<file path="src/rtl/mult_arbiter.sv">
// Two-requester round-robin front end sharing one iterative shift-add multiplier.
// One multiplier bit is consumed per CALC cycle; results are held until accepted.
module mult_arbiter #(
    parameter int N = 8
) (
    input  logic             CLK,
    input  logic             RST,
    input  logic             req0_valid,
    input  logic [N-1:0]     req0_a,
    input  logic [N-1:0]     req0_b,
    output logic             req0_ready,
    input  logic             req1_valid,
    input  logic [N-1:0]     req1_a,
    input  logic [N-1:0]     req1_b,
    output logic             req1_ready,
    output logic             rsp_valid,
    input  logic             rsp_ready,
    output logic             rsp_id,
    output logic [2*N-1:0]   rsp_product,
    output logic             busy
);

    localparam int CW = (N > 1) ? $clog2(N) : 1;

    typedef enum logic [1:0] {
        S_IDLE,
        S_CALC,
        S_DONE
    } state_t;

    state_t           state_q, state_d;
    logic [2*N-1:0]   a_q, a_d;
    logic [N-1:0]     b_q, b_d;
    logic [2*N-1:0]   acc_q, acc_d;
    logic [2*N-1:0]   acc_next;
    logic [CW-1:0]    cnt_q, cnt_d;
    logic             id_q, id_d;
    logic             last_q, last_d;
    logic             rsp_valid_q, rsp_valid_d;
    logic             rsp_id_q, rsp_id_d;
    logic [2*N-1:0]   rsp_prod_q, rsp_prod_d;
    logic             busy_q, busy_d;
    logic             gnt0, gnt1;

    // last_q holds the index granted most recently; a tie goes to the other one.
    always_comb begin
        gnt0 = 1'b0;
        gnt1 = 1'b0;
        if (RST && state_q == S_IDLE) begin
            if (req0_valid && (!req1_valid || last_q)) begin
                gnt0 = 1'b1;
            end else if (req1_valid) begin
                gnt1 = 1'b1;
            end
        end
    end

    assign req0_ready = gnt0;
    assign req1_ready = gnt1;

    assign acc_next = b_q[0] ? (acc_q + a_q) : acc_q;

    always_comb begin
        state_d     = state_q;
        a_d         = a_q;
        b_d         = b_q;
        acc_d       = acc_q;
        cnt_d       = cnt_q;
        id_d        = id_q;
        last_d      = last_q;
        rsp_valid_d = rsp_valid_q;
        rsp_id_d    = rsp_id_q;
        rsp_prod_d  = rsp_prod_q;
        case (state_q)
            S_IDLE: begin
                if (gnt0 || gnt1) begin
                    a_d     = {{N{1'b0}}, (gnt1 ? req1_a : req0_a)};
                    b_d     = gnt1 ? req1_b : req0_b;
                    id_d    = gnt1;
                    last_d  = gnt1;
                    acc_d   = '0;
                    cnt_d   = '0;
                    state_d = S_CALC;
                end
            end
            S_CALC: begin
                acc_d = acc_next;
                a_d   = a_q << 1;
                b_d   = b_q >> 1;
                cnt_d = cnt_q + CW'(1);
                // Result is registered on the final CALC edge so it is valid on entry to DONE.
                if (cnt_q == CW'(N - 1)) begin
                    state_d     = S_DONE;
                    rsp_valid_d = 1'b1;
                    rsp_prod_d  = acc_next;
                    rsp_id_d    = id_q;
                end
            end
            S_DONE: begin
                if (rsp_ready) begin
                    state_d     = S_IDLE;
                    rsp_valid_d = 1'b0;
                end
            end
            default: begin
                state_d     = S_IDLE;
                rsp_valid_d = 1'b0;
            end
        endcase
        busy_d = (state_d != S_IDLE);
    end

    always_ff @(posedge CLK) begin
        if (!RST) begin
            state_q     <= S_IDLE;
            a_q         <= '0;
            b_q         <= '0;
            acc_q       <= '0;
            cnt_q       <= '0;
            id_q        <= 1'b0;
            last_q      <= 1'b1;
            rsp_valid_q <= 1'b0;
            rsp_id_q    <= 1'b0;
            rsp_prod_q  <= '0;
            busy_q      <= 1'b0;
        end else begin
            state_q     <= state_d;
            a_q         <= a_d;
            b_q         <= b_d;
            acc_q       <= acc_d;
            cnt_q       <= cnt_d;
            id_q        <= id_d;
            last_q      <= last_d;
            rsp_valid_q <= rsp_valid_d;
            rsp_id_q    <= rsp_id_d;
            rsp_prod_q  <= rsp_prod_d;
            busy_q      <= busy_d;
        end
    end

    assign rsp_valid   = rsp_valid_q;
    assign rsp_id      = rsp_id_q;
    assign rsp_product = rsp_prod_q;
    assign busy        = busy_q;

endmodule

</file>
<file path="config.mk">
export PLATFORM = asap7
export DESIGN_NAME = mult_arbiter
export DESIGN_NICKNAME = d
export VERILOG_FILES = /design/src/rtl/mult_arbiter.sv
export SDC_FILE = /design/constraint.sdc
export NUM_CORES = 1
export LEC_CHECK = 0
export BUFFER_PORTS_ARGS = -buffer_cell BUFx2_ASAP7_75t_R
export CELL_PAD_IN_SITES_DETAIL_PLACEMENT = 0
export CELL_PAD_IN_SITES_GLOBAL_PLACEMENT = 1
export CORE_ASPECT_RATIO = 1.75
export CORE_MARGIN = 2
export CORE_UTILIZATION = 42
export CORNER = TC
export CTS_CLUSTER_SIZE = 25
export DETAILED_ROUTE_END_ITERATION = 8
export PLACE_DENSITY_LB_ADDON = 0.05
export SLEW_MARGIN = 10
export SYNTH_ARGS = -nofsm -noshare
export SYNTH_HDL_FRONTEND = slang
export SYNTH_SLANG_ARGS = --single-unit
</file>
<file path="constraint.sdc">
# times in ps, capacitances in fF
create_clock -name CLK -period 331 [get_ports CLK]
set_input_delay 0 -clock CLK [delete_from_list [all_inputs] [get_ports CLK]]
set_output_delay 0 -clock CLK [all_outputs]
set_load 3 [all_outputs]
</file>
==> results.sh, run 1 <==
export IMPL_status="finished, violations left"
export IMPL_violations="setup timing"
export IMPL_numCtsBuffers=9
export IMPL_cp_slowest_stage_delay_ps=59
export IMPL_slew_violations=0
export IMPL_placementRows=60
export IMPL_placed_area_sq_um=73.3
export IMPL_first_pass_iters=4
export IMPL_wl_m2_microns=513
export IMPL_avgSynthCellArea_sq_um=0.124
export IMPL_drt_total_wl_mm=1.59
export IMPL_hold_worst_slack_ps=3.46
export IMPL_final_antenna_net_count=0
export IMPL_leakage_nw=80.8
export IMPL_die_area_sq_um=273
export IMPL_switching_share=0.315
export IMPL_start_kind="flip-flop"
export IMPL_area_growth_pct=20.2
export IMPL_drt_iter0_markers=117
export IMPL_cts_tree="done"
export IMPL_drive_gt1_frac=0.491
export IMPL_netlist_instances=522
export IMPL_finalPower_w=0.000533
export IMPL_min_period_ps=334
export IMPL_ys_types=40
export IMPL_pwr_density_cell_mw_per_mm2=6860
export IMPL_drc_errors=0
export IMPL_p_comb_frac=0.209
export IMPL_arrival_ps=385
export IMPL_ys_warn_count=1
export IMPL_synth_area_sq_um=64.6
export IMPL_wl_m4_microns=73
export IMPL_ir_worst_vdd_v=0.00195
export IMPL_clock_sinks=66
export IMPL_die_h_microns=20.4
export IMPL_diodes=0
export IMPL_wl_per_cell_microns=2.11
export IMPL_crit_required_ps=382
export IMPL_ys_flop_type="DFFHQNx1"
export IMPL_gp_congestion=0.563
export IMPL_p_int_w=0.000365
export IMPL_cap_violations=0
export IMPL_synthArstFlopShare=0
export IMPL_grt_pass1_wl_mm=2.44
export IMPL_fin_nets=665
export IMPL_place_detailed_hpwl_mm=1.21
export IMPL_slew_headroom=0.506
export IMPL_grt_pass1_vias=4803
export IMPL_htreeDepth=3
export IMPL_die_width_microns=13.4
export IMPL_fmax_mhz=3000
export IMPL_period_share=1.01
export IMPL_grt_usage=0.0703
export IMPL_io_pins=58
export IMPL_vias=4917
export IMPL_port_buffer_count=57
export IMPL_min_path_type="primary input to flip-flop"
export IMPL_core_area_sq_um=150
export IMPL_clkTransAtPathRegs_ps=27
export IMPL_critPathSlowestCell="DFFHQNx1"
export IMPL_path_cells="NOR2x1 > FAx1 > MAJx2 > OR4x1 > AND3x4 > OA21x2 > XNOR2x1 > AND5x1 > AO221x1"
export IMPL_m3WireLength_microns=942
export IMPL_final_cell_area_sq_um=77.7
export IMPL_finalSetupViolations=2
export IMPL_clock_power_share=0.316
export IMPL_root_buffer="BUFx4"
export IMPL_p_switching_w=0.000168
export IMPL_path_class="flip-flop to flip-flop"
export IMPL_clock_latency_ps=66
export IMPL_fin_ws_ps=-2.66
export IMPL_seqPwrFrac=0.475
export IMPL_hold_viol=0
export IMPL_grt_overflow_total=0
export IMPL_start_util=0.430
export IMPL_yosysSeqAreaShare=0.298
export IMPL_crit_path_end_kind="flip-flop"
export IMPL_final_core_util=0.516
export IMPL_fin_worst_skew_ps=5.46
export IMPL_syn_num_nets=560
export IMPL_rsz0062_at_grt="yes"
export IMPL_grt_max_degree=61
export IMPL_worst_pin_slew_ps=158
export IMPL_path_max_fanout=5
export IMPL_clk_path_buf_depth=2
export IMPL_ys_ff_latch=66
export IMPL_via_per_inst=6.54
power groups by stage:
stage / Combinational, W / Clock (W) / Sequential [W]
2_1_floorplan: 0.0000912 / 0 / 0.000261
3_3_place_gp: 0.000105 / 0 / 0.000263
3_5_place_dp: 0.000106 / 0 / 0.000263
4_1_cts: 0.000112 / 0.000170 / 0.000253
5_1_grt: 0.000117 / 0.000178 / 0.000253
6_report: 0.000112 / 0.000168 / 0.000253
cell type report:
class / count / area [sq um]
Timing Repair Buffer: 135 / 11.0
Clock inverter: 6 / 0.802
Tap cell: 120 / 3.50
Fill cell: 842 / 72.8
Multi-Input combinational cell: 373 / 40.3
Inverter: 42 / 1.85
Sequential cell: 66 / 19.2
Clock buffer: 10 / 1.04
critical path: cells and delay by family, from the launching register on:
kind                     cells  cell delay, ps
XOR/XNOR                     1              19
AND/OR/NAND/NOR              4             127
AO/OA/AOI/OAI                2              54
flip-flops                   1              59
adder cells (fa/ha/maj)      2              61
through the flow:
step                      cells  setup WS (ps)  setup TNS, ps
final                       752          -2.66          -3.27
after detailed placement    704          -5.93          -5.93
after floorplan             522          -18.0          -61.7
after global placement      704          -1.74          -1.74
after global routing        752          -13.6          -55.0
after CTS                   749          0.388              0
Yosys cell counts (2+ instances only):
cell type	count	share of area
NAND2x1	24	0.032
OA22x2	2	0.0045
AND5x1	4	0.0072
AOI211x1	2	0.0054
AND3x1	20	0.027
OA211x2	15	0.027
AND3x2	2	0.0032
OA21x2	25	0.039
XOR2x2	14	0.035
AND2x4	8	0.018
OR4x1	4	0.0063
AND2x2	45	0.061
AOI21x1	10	0.018
AO32x1	8	0.014
BUFx3	5	0.0068
OAI22x1	14	0.032
XNOR2x2	16	0.040
NOR2x1	25	0.034
OAI21x1	10	0.018
BUFx2	31	0.035
OR2x2	15	0.020
DFFHQNx1	66	0.30
XNOR2x1	2	0.0054
OR3x1	31	0.042
AND4x1	8	0.013
INVx1	42	0.028
MAJx2	10	0.020
BUFx6f	3	0.0068
AO21x1	44	0.060
AO221x1	7	0.016
repair_timing:
action | in CTS | in global routing
hold endpoints to repair | 23 | 1
pin swaps | 2 | 10
gates resized for setup | 1 | 1
setup buffers | 1 | 2
endpoints found under the setup margin | 4 | 11
hold buffers | 28 | 1
final timing paths:
kind,endpoint,depth (start not counted),startpoint,slack [ps]
min,b_q[2],5,req1_b[2],3
max reg2reg,rsp_product[10],9,acc_q[0],-3
min reg2reg,rsp_product[1],1,rsp_product[1],59
max,rsp_product[10],9,acc_q[0],-3
per-layer routing:
layer  GRT usage  part of all wire
M2         0.116              0.32
M3         0.176              0.59
M4        0.0191             0.046
M5        0.0214             0.035
M6             0                 0
M7       0.00209            0.0031
registers in the layout, summed over array words and instances (netlist names):
signal / count
a_q: 16
acc_q: 16
b_q: 8
busy: 1
cnt_q: 3
id_q: 1
last_q: 1
rsp_id: 1
rsp_product: 16
rsp_valid: 1
state_q: 2
cells in the final DEF (no fill, tap or decap), types with 16 or more instances in the layout:
| cell | Yosys | final |
|---|---|---|
| AND2x2 | 45 | 45 |
| BUFx3 | 5 | 42 |
| INVx1 | 42 | 41 |
| OR3x1 | 31 | 31 |
| AND3x1 | 20 | 20 |
| OA21x2 | 25 | 25 |
| NAND2x1 | 24 | 24 |
| XNOR2x2 | 16 | 16 |
| BUFx2 | 31 | 86 |
| AO21x1 | 44 | 44 |
| DFFHQNx1 | 66 | 66 |
| NOR2x1 | 25 | 25 |
kinds of logic (layout without fill, tap and decap cells):
logic type               Yosys count  in the layout  synth area share
flip-flops                        66             66             0.298
AO/OA/AOI/OAI                    143            143             0.250
adder cells (fa/ha/maj)           11             11            0.0235
XOR/XNOR                          32             32            0.0798
AND/OR/NAND/NOR                  187            187             0.266
buffers and inverters             83            193            0.0828
Power figures use the tool's default switching activity.
==> run 2: changes to the inputs <==
--- a/config.mk
+++ b/config.mk
@@ -14,7 +14,7 @@
 export CORNER = TC
 export CTS_CLUSTER_SIZE = 25
 export DETAILED_ROUTE_END_ITERATION = 8
-export PLACE_DENSITY_LB_ADDON = 0.05
+export PLACE_DENSITY_LB_ADDON = 0.1
 export SLEW_MARGIN = 10
 export SYNTH_ARGS = -nofsm -noshare
 export SYNTH_HDL_FRONTEND = slang
==> run 2 against run 1 <==
Compared with the run above: the run still ends with setup timing unresolved; worst setup slack improved by 1.1 ps; final cell count increased by 0.40%; critical endpoint unchanged; worst hold slack got worse by 1.4 ps; clock-buffer cell count increased by 2.
==> results.sh, run 2 (same netlist as run 1, synthesis figures left out) <==
export IMPL_status="finished, violations left"
export IMPL_violations="setup timing"
export IMPL_grt_max_degree=61
export IMPL_crit_required_ps=384
export IMPL_seqPwrFrac=0.405
export IMPL_place_detailed_hpwl_mm=1.19
export IMPL_final_common_cell="BUFx2"
export IMPL_p_switching_w=0.000174
export IMPL_clkTransAtPathRegs_ps=27
export IMPL_p_int_w=0.000448
export IMPL_pwr_density_cell_mw_per_mm2=7900
export IMPL_finalPower_w=0.000623
export IMPL_arrival_ps=385
export IMPL_port_buffer_count=57
export IMPL_final_cells=755
export IMPL_core_area_sq_um=150
export IMPL_worst_pin_slew_ps=163
export IMPL_min_period_ps=333
export IMPL_area_growth_pct=21.9
export IMPL_period_share=1.00
export IMPL_path_cells="NOR2x1 > FAx1 > MAJx2 > OR4x1 > AND3x4 > OA21x2 > XNOR2x1 > AND5x1 > AO221x1"
export IMPL_clock_power_share=0.413
export IMPL_htreeDepth=3
export IMPL_wl_m2_microns=496
export IMPL_gp_congestion=0.559
export IMPL_first_pass_iters=4
export IMPL_path_max_fanout=5
export IMPL_critPathSlowestCell="DFFHQNx1"
export IMPL_fin_nets=668
export IMPL_drt_iter0_markers=78
export IMPL_cap_violations=0
export IMPL_diodes=0
export IMPL_final_antenna_net_count=0
export IMPL_root_buffer="BUFx4"
export IMPL_die_width_microns=13.4
export IMPL_rsz0062_at_grt="yes"
export IMPL_via_per_inst=6.58
export IMPL_grt_pass1_wl_mm=2.42
export IMPL_clk_path_buf_depth=2
export IMPL_dp_slack_ps=-6.70
export IMPL_leakage_nw=82.1
export IMPL_start_kind="flip-flop"
export IMPL_path_buf_inv=0
export IMPL_die_area_sq_um=273
export IMPL_io_pins=58
export IMPL_wl_m4_microns=101
export IMPL_wl_per_cell_microns=2.08
export IMPL_cts_resized=0
export IMPL_final_cell_mix="BUFx2, DFFHQNx1, BUFx3, AND2x2, AO21x1"
export IMPL_path_class="flip-flop to flip-flop"
export IMPL_placementRows=60
export IMPL_vias=4971
export IMPL_clock_latency_ps=66
export IMPL_start_util=0.430
export IMPL_ir_worst_vdd_v=0.00332
export IMPL_path_delay_family="simple AND/OR/NAND/NOR gates"
export IMPL_crit_path_end_kind="flip-flop"
export IMPL_drc_errors=0
export IMPL_cp_slowest_stage_delay_ps=59
export IMPL_fmax_mhz=3010
export IMPL_setup_tns_ps=-2.49
export IMPL_hold_viol=0
export IMPL_min_path_type="primary input to flip-flop"
export IMPL_slew_headroom=0.489
export IMPL_grt_usage=0.0696
export IMPL_drive_gt1_frac=0.490
export IMPL_drt_total_wl_mm=1.57
export IMPL_place_inst=705
export IMPL_grt_pass1_vias=4856
export IMPL_clock_sinks=66
export IMPL_slew_violations=0
export IMPL_grt_overflow_total=0
export IMPL_fin_worst_skew_ps=4.97
export IMPL_fin_ws_ps=-1.58
export IMPL_hold_worst_slack_ps=2.10
export IMPL_die_h_microns=20.4
export IMPL_p_comb_frac=0.182
export IMPL_cts_tree="done"
export IMPL_m3WireLength_microns=913
export IMPL_switching_share=0.280
export IMPL_finalSetupViolations=2
export IMPL_numCtsBuffers=9
==> run 2: cell type report <==
class | count | area [sq um]
Fill cell | 847 | 71.6
Multi-Input combinational cell | 373 | 40.2
Sequential cell | 66 | 19.2
Timing Repair Buffer | 138 | 11.0
Tap cell | 120 | 3.50
Clock buffer | 12 | 2.23
Inverter | 42 | 1.84
Clock inverter | 4 | 0.904
==> run 2: stage by stage <==
stage | util | instance area, sq um
after global routing | 0.524 | 78.8
after CTS | 0.522 | 78.5
after detailed placement | 0.486 | 73.2
final | 0.524 | 78.8
after floorplan | - | 64.7
after global placement | 0.486 | 73.2
==> run 2: final timing paths <==
path | cells after the start | to | from | slack, ps
setup / recovery | 9 | rsp_product[10] | acc_q[0] | -2
hold / removal | 5 | b_q[3] | req1_b[3] | 2
setup reg to reg | 9 | rsp_product[10] | acc_q[0] | -2
hold reg to reg | 1 | rsp_product[1] | rsp_product[1] | 60
==> run 2: repair_timing <==
action                                 in CTS  in global routing
setup endpoints to repair                   3                  9
gates cloned                                0                  0
hold buffers                               28                  3
setup buffers                               2                  1
endpoints found under the hold margin      21                  2
pin swaps                                   3                  2
==> run 2: metal layers <==
metal / global-route usage / part of all wire
M3: 0.173 / 0.58
M5: 0.0226 / 0.038
M4: 0.0232 / 0.064
M7: 0 / 0
M2: 0.114 / 0.32
M6: 0 / 0
==> run 2: power by group through the flow <==
stage | clock network [W] | logic [W] | registers [W]
after floorplan | 0 | 0.0000912 | 0.000261
after global placement | 0 | 0.000106 | 0.000263
after detailed placement | 0 | 0.000107 | 0.000263
after CTS | 0.000259 | 0.000113 | 0.000253
after global routing | 0.000267 | 0.000118 | 0.000253
final | 0.000257 | 0.000113 | 0.000252
==> run 2: worst reg2reg max path: cells and delay by family, from the launching register on <==
kind / cells / stage delay (ps)
AND/OR/NAND/NOR: 4 / 126
adder cells (fa/ha/maj): 2 / 61
flip-flops: 1 / 59
AO/OA/AOI/OAI: 2 / 55
XOR/XNOR: 1 / 19
==> run 3: changes to the inputs <==
--- a/config.mk
+++ b/config.mk
@@ -14,7 +14,7 @@
 export CORNER = TC
 export CTS_CLUSTER_SIZE = 25
 export DETAILED_ROUTE_END_ITERATION = 8
-export PLACE_DENSITY_LB_ADDON = 0.1
+export PLACE_DENSITY = 0.81
 export SLEW_MARGIN = 10
 export SYNTH_ARGS = -nofsm -noshare
 export SYNTH_HDL_FRONTEND = slang
==> run 3 against run 2 <==
Compared with the run above: the run still ends with setup timing unresolved; wire length decreased by 6.6%; critical path depth unchanged; die area unchanged; worst setup slack got worse by 4.3 ps; global-route usage decreased by 0.35 points; non-clock buffer count decreased by 5.
==> results.sh, run 3 (same netlist as run 1, synthesis figures left out) <==
export IMPL_fin_worst_skew_ps=4.51
export IMPL_final_common_cell="BUFx2"
export IMPL_grt_max_degree=61
export IMPL_clock_sinks=66
export IMPL_status="finished, violations left"
export IMPL_pwr_density_cell_mw_per_mm2=6980
export IMPL_area_growth_pct=19.7
export IMPL_final_cell_mix="BUFx2, DFFHQNx1, BUFx3, AO21x1, AND2x2"
export IMPL_fin_ws_ps=-5.87
export IMPL_start_util=0.430
export IMPL_root_buffer="BUFx4"
export IMPL_switching_share=0.310
export IMPL_clk_path_buf_depth=2
export IMPL_clock_power_share=0.322
export IMPL_wl_per_cell_microns=1.96
export IMPL_path_max_fanout=5
export IMPL_first_pass_iters=4
export IMPL_die_h_microns=20.4
export IMPL_path_delay_family="simple AND/OR/NAND/NOR gates"
export IMPL_place_inst=699
export IMPL_htreeDepth=3
export IMPL_rsz0062_at_grt="yes"
export IMPL_grt_pass1_wl_mm=2.35
export IMPL_worst_pin_slew_ps=146
export IMPL_diodes=0
export IMPL_vias=4961
export IMPL_seqPwrFrac=0.468
export IMPL_clock_latency_ps=65
export IMPL_die_area_sq_um=273
export IMPL_via_per_inst=6.61
export IMPL_arrival_ps=389
export IMPL_cp_slowest_stage_delay_ps=59
export IMPL_crit_path_end_kind="flip-flop"
export IMPL_path_buf_inv=0
export IMPL_final_cell_area_sq_um=77.4
export IMPL_gp_congestion=0.563
export IMPL_drc_errors=0
export IMPL_ir_worst_vdd_v=0.00239
export IMPL_numCtsBuffers=9
export IMPL_port_buffer_count=57
export IMPL_drive_gt1_frac=0.487
export IMPL_final_core_util=0.514
export IMPL_hold_viol=0
export IMPL_p_int_w=0.000373
export IMPL_slew_violations=0
export IMPL_m3WireLength_microns=838
export IMPL_core_area_sq_um=150
export IMPL_place_detailed_hpwl_mm=1.12
export IMPL_fin_nets=663
export IMPL_hold_worst_slack_ps=3.53
export IMPL_start_kind="flip-flop"
export IMPL_leakage_nw=80.1
export IMPL_cap_violations=0
export IMPL_die_width_microns=13.4
export IMPL_grt_usage=0.0661
export IMPL_placementRows=60
export IMPL_grt_pass1_vias=4921
export IMPL_min_path_type="primary input to flip-flop"
export IMPL_finalSetupViolations=2
export IMPL_crit_required_ps=383
export IMPL_slew_headroom=0.543
export IMPL_min_period_ps=337
export IMPL_cts_tree="done"
export IMPL_period_share=1.02
export IMPL_p_comb_frac=0.210
export IMPL_placed_area_sq_um=72.7
export IMPL_drt_total_wl_mm=1.47
export IMPL_path_class="flip-flop to flip-flop"
export IMPL_grt_overflow_total=0
export IMPL_wl_m2_microns=473
export IMPL_path_cells="NOR2x1 > FAx1 > MAJx2 > OR4x1 > AND3x4 > OA21x2 > XNOR2x1 > AND5x1 > AO221x1"
export IMPL_violations="setup timing"
export IMPL_final_cells=750
export IMPL_final_antenna_net_count=0
export IMPL_p_switching_w=0.000167
export IMPL_dp_slack_ps=-15.0
export IMPL_fmax_mhz=2970
export IMPL_drt_iter0_markers=124
export IMPL_io_pins=58
export IMPL_critPathSlowestCell="DFFHQNx1"
export IMPL_wl_m4_microns=78
export IMPL_clkTransAtPathRegs_ps=25
-- run 3: tightest hold or removal path: cells and delay by family --
| kind | cells | cell delay, ps |
|---|---|---|
| AO/OA/AOI/OAI | 1 | 28 |
| buffers and inverters | 2 | 36 |
| AND/OR/NAND/NOR | 1 | 18 |
-- run 3: cell type report --
cell class	instances	area [sq um]
inverter	42	1.85
clock buffer	10	1.12
sequential	66	19.2
timing repair buffer	133	10.6
clock inverter	6	0.802
fill	852	73.1
tap	120	3.50
multi-input combinational	373	40.2
-- run 3: path summary, 6_finish.rpt --
kind	start	to	slack, ps	cells past startpoint
worst max register to register	acc_q[0]	rsp_product[10]	-6	9
worst min-delay path	RST	acc_q[8]	4	4
worst max-delay path	acc_q[0]	rsp_product[10]	-6	9
worst min register to register	rsp_product[1]	rsp_product[1]	60	1
-- run 3: layer usage --
metal  GRT usage  part of all wire  up-vias
M7             0                 0        -
M4        0.0167             0.053       58
M3         0.161              0.57      222
M2         0.110              0.32     2680
M5        0.0291             0.052        0
M1             -                 -     2001
M6             0                 0        0
-- run 3: what timing repair did --
action / CTS / global route
endpoints found under the hold margin: 21 / 0
hold buffers: 27 / 0
endpoints found under the setup margin: 7 / 14
pin swaps: 6 / 15
gates cloned: 0 / 0
resized for setup: 0 / 2
setup buffers: 3 / 6
-- run 3: stage by stage --
step | power [W] | setup TNS [ps]
3_3_place_gp | 0.000368 | -8.66
4_1_cts | 0.000541 | -4.96
3_5_place_dp | 0.000369 | -23.4
6_report | 0.000540 | -7.75
2_1_floorplan | 0.000352 | -61.7
5_1_grt | 0.000554 | -33.2
-- run 3: power groups by stage --
| stage | Sequential, W | Clock (W) | Combinational, W |
|---|---|---|---|
| after floorplan | 0.000261 | 0 | 0.0000912 |
| after global placement | 0.000263 | 0 | 0.000106 |
| after detailed placement | 0.000263 | 0 | 0.000106 |
| after CTS | 0.000253 | 0.000176 | 0.000113 |
| after global routing | 0.000253 | 0.000183 | 0.000118 |
| final | 0.000253 | 0.000174 | 0.000113 |
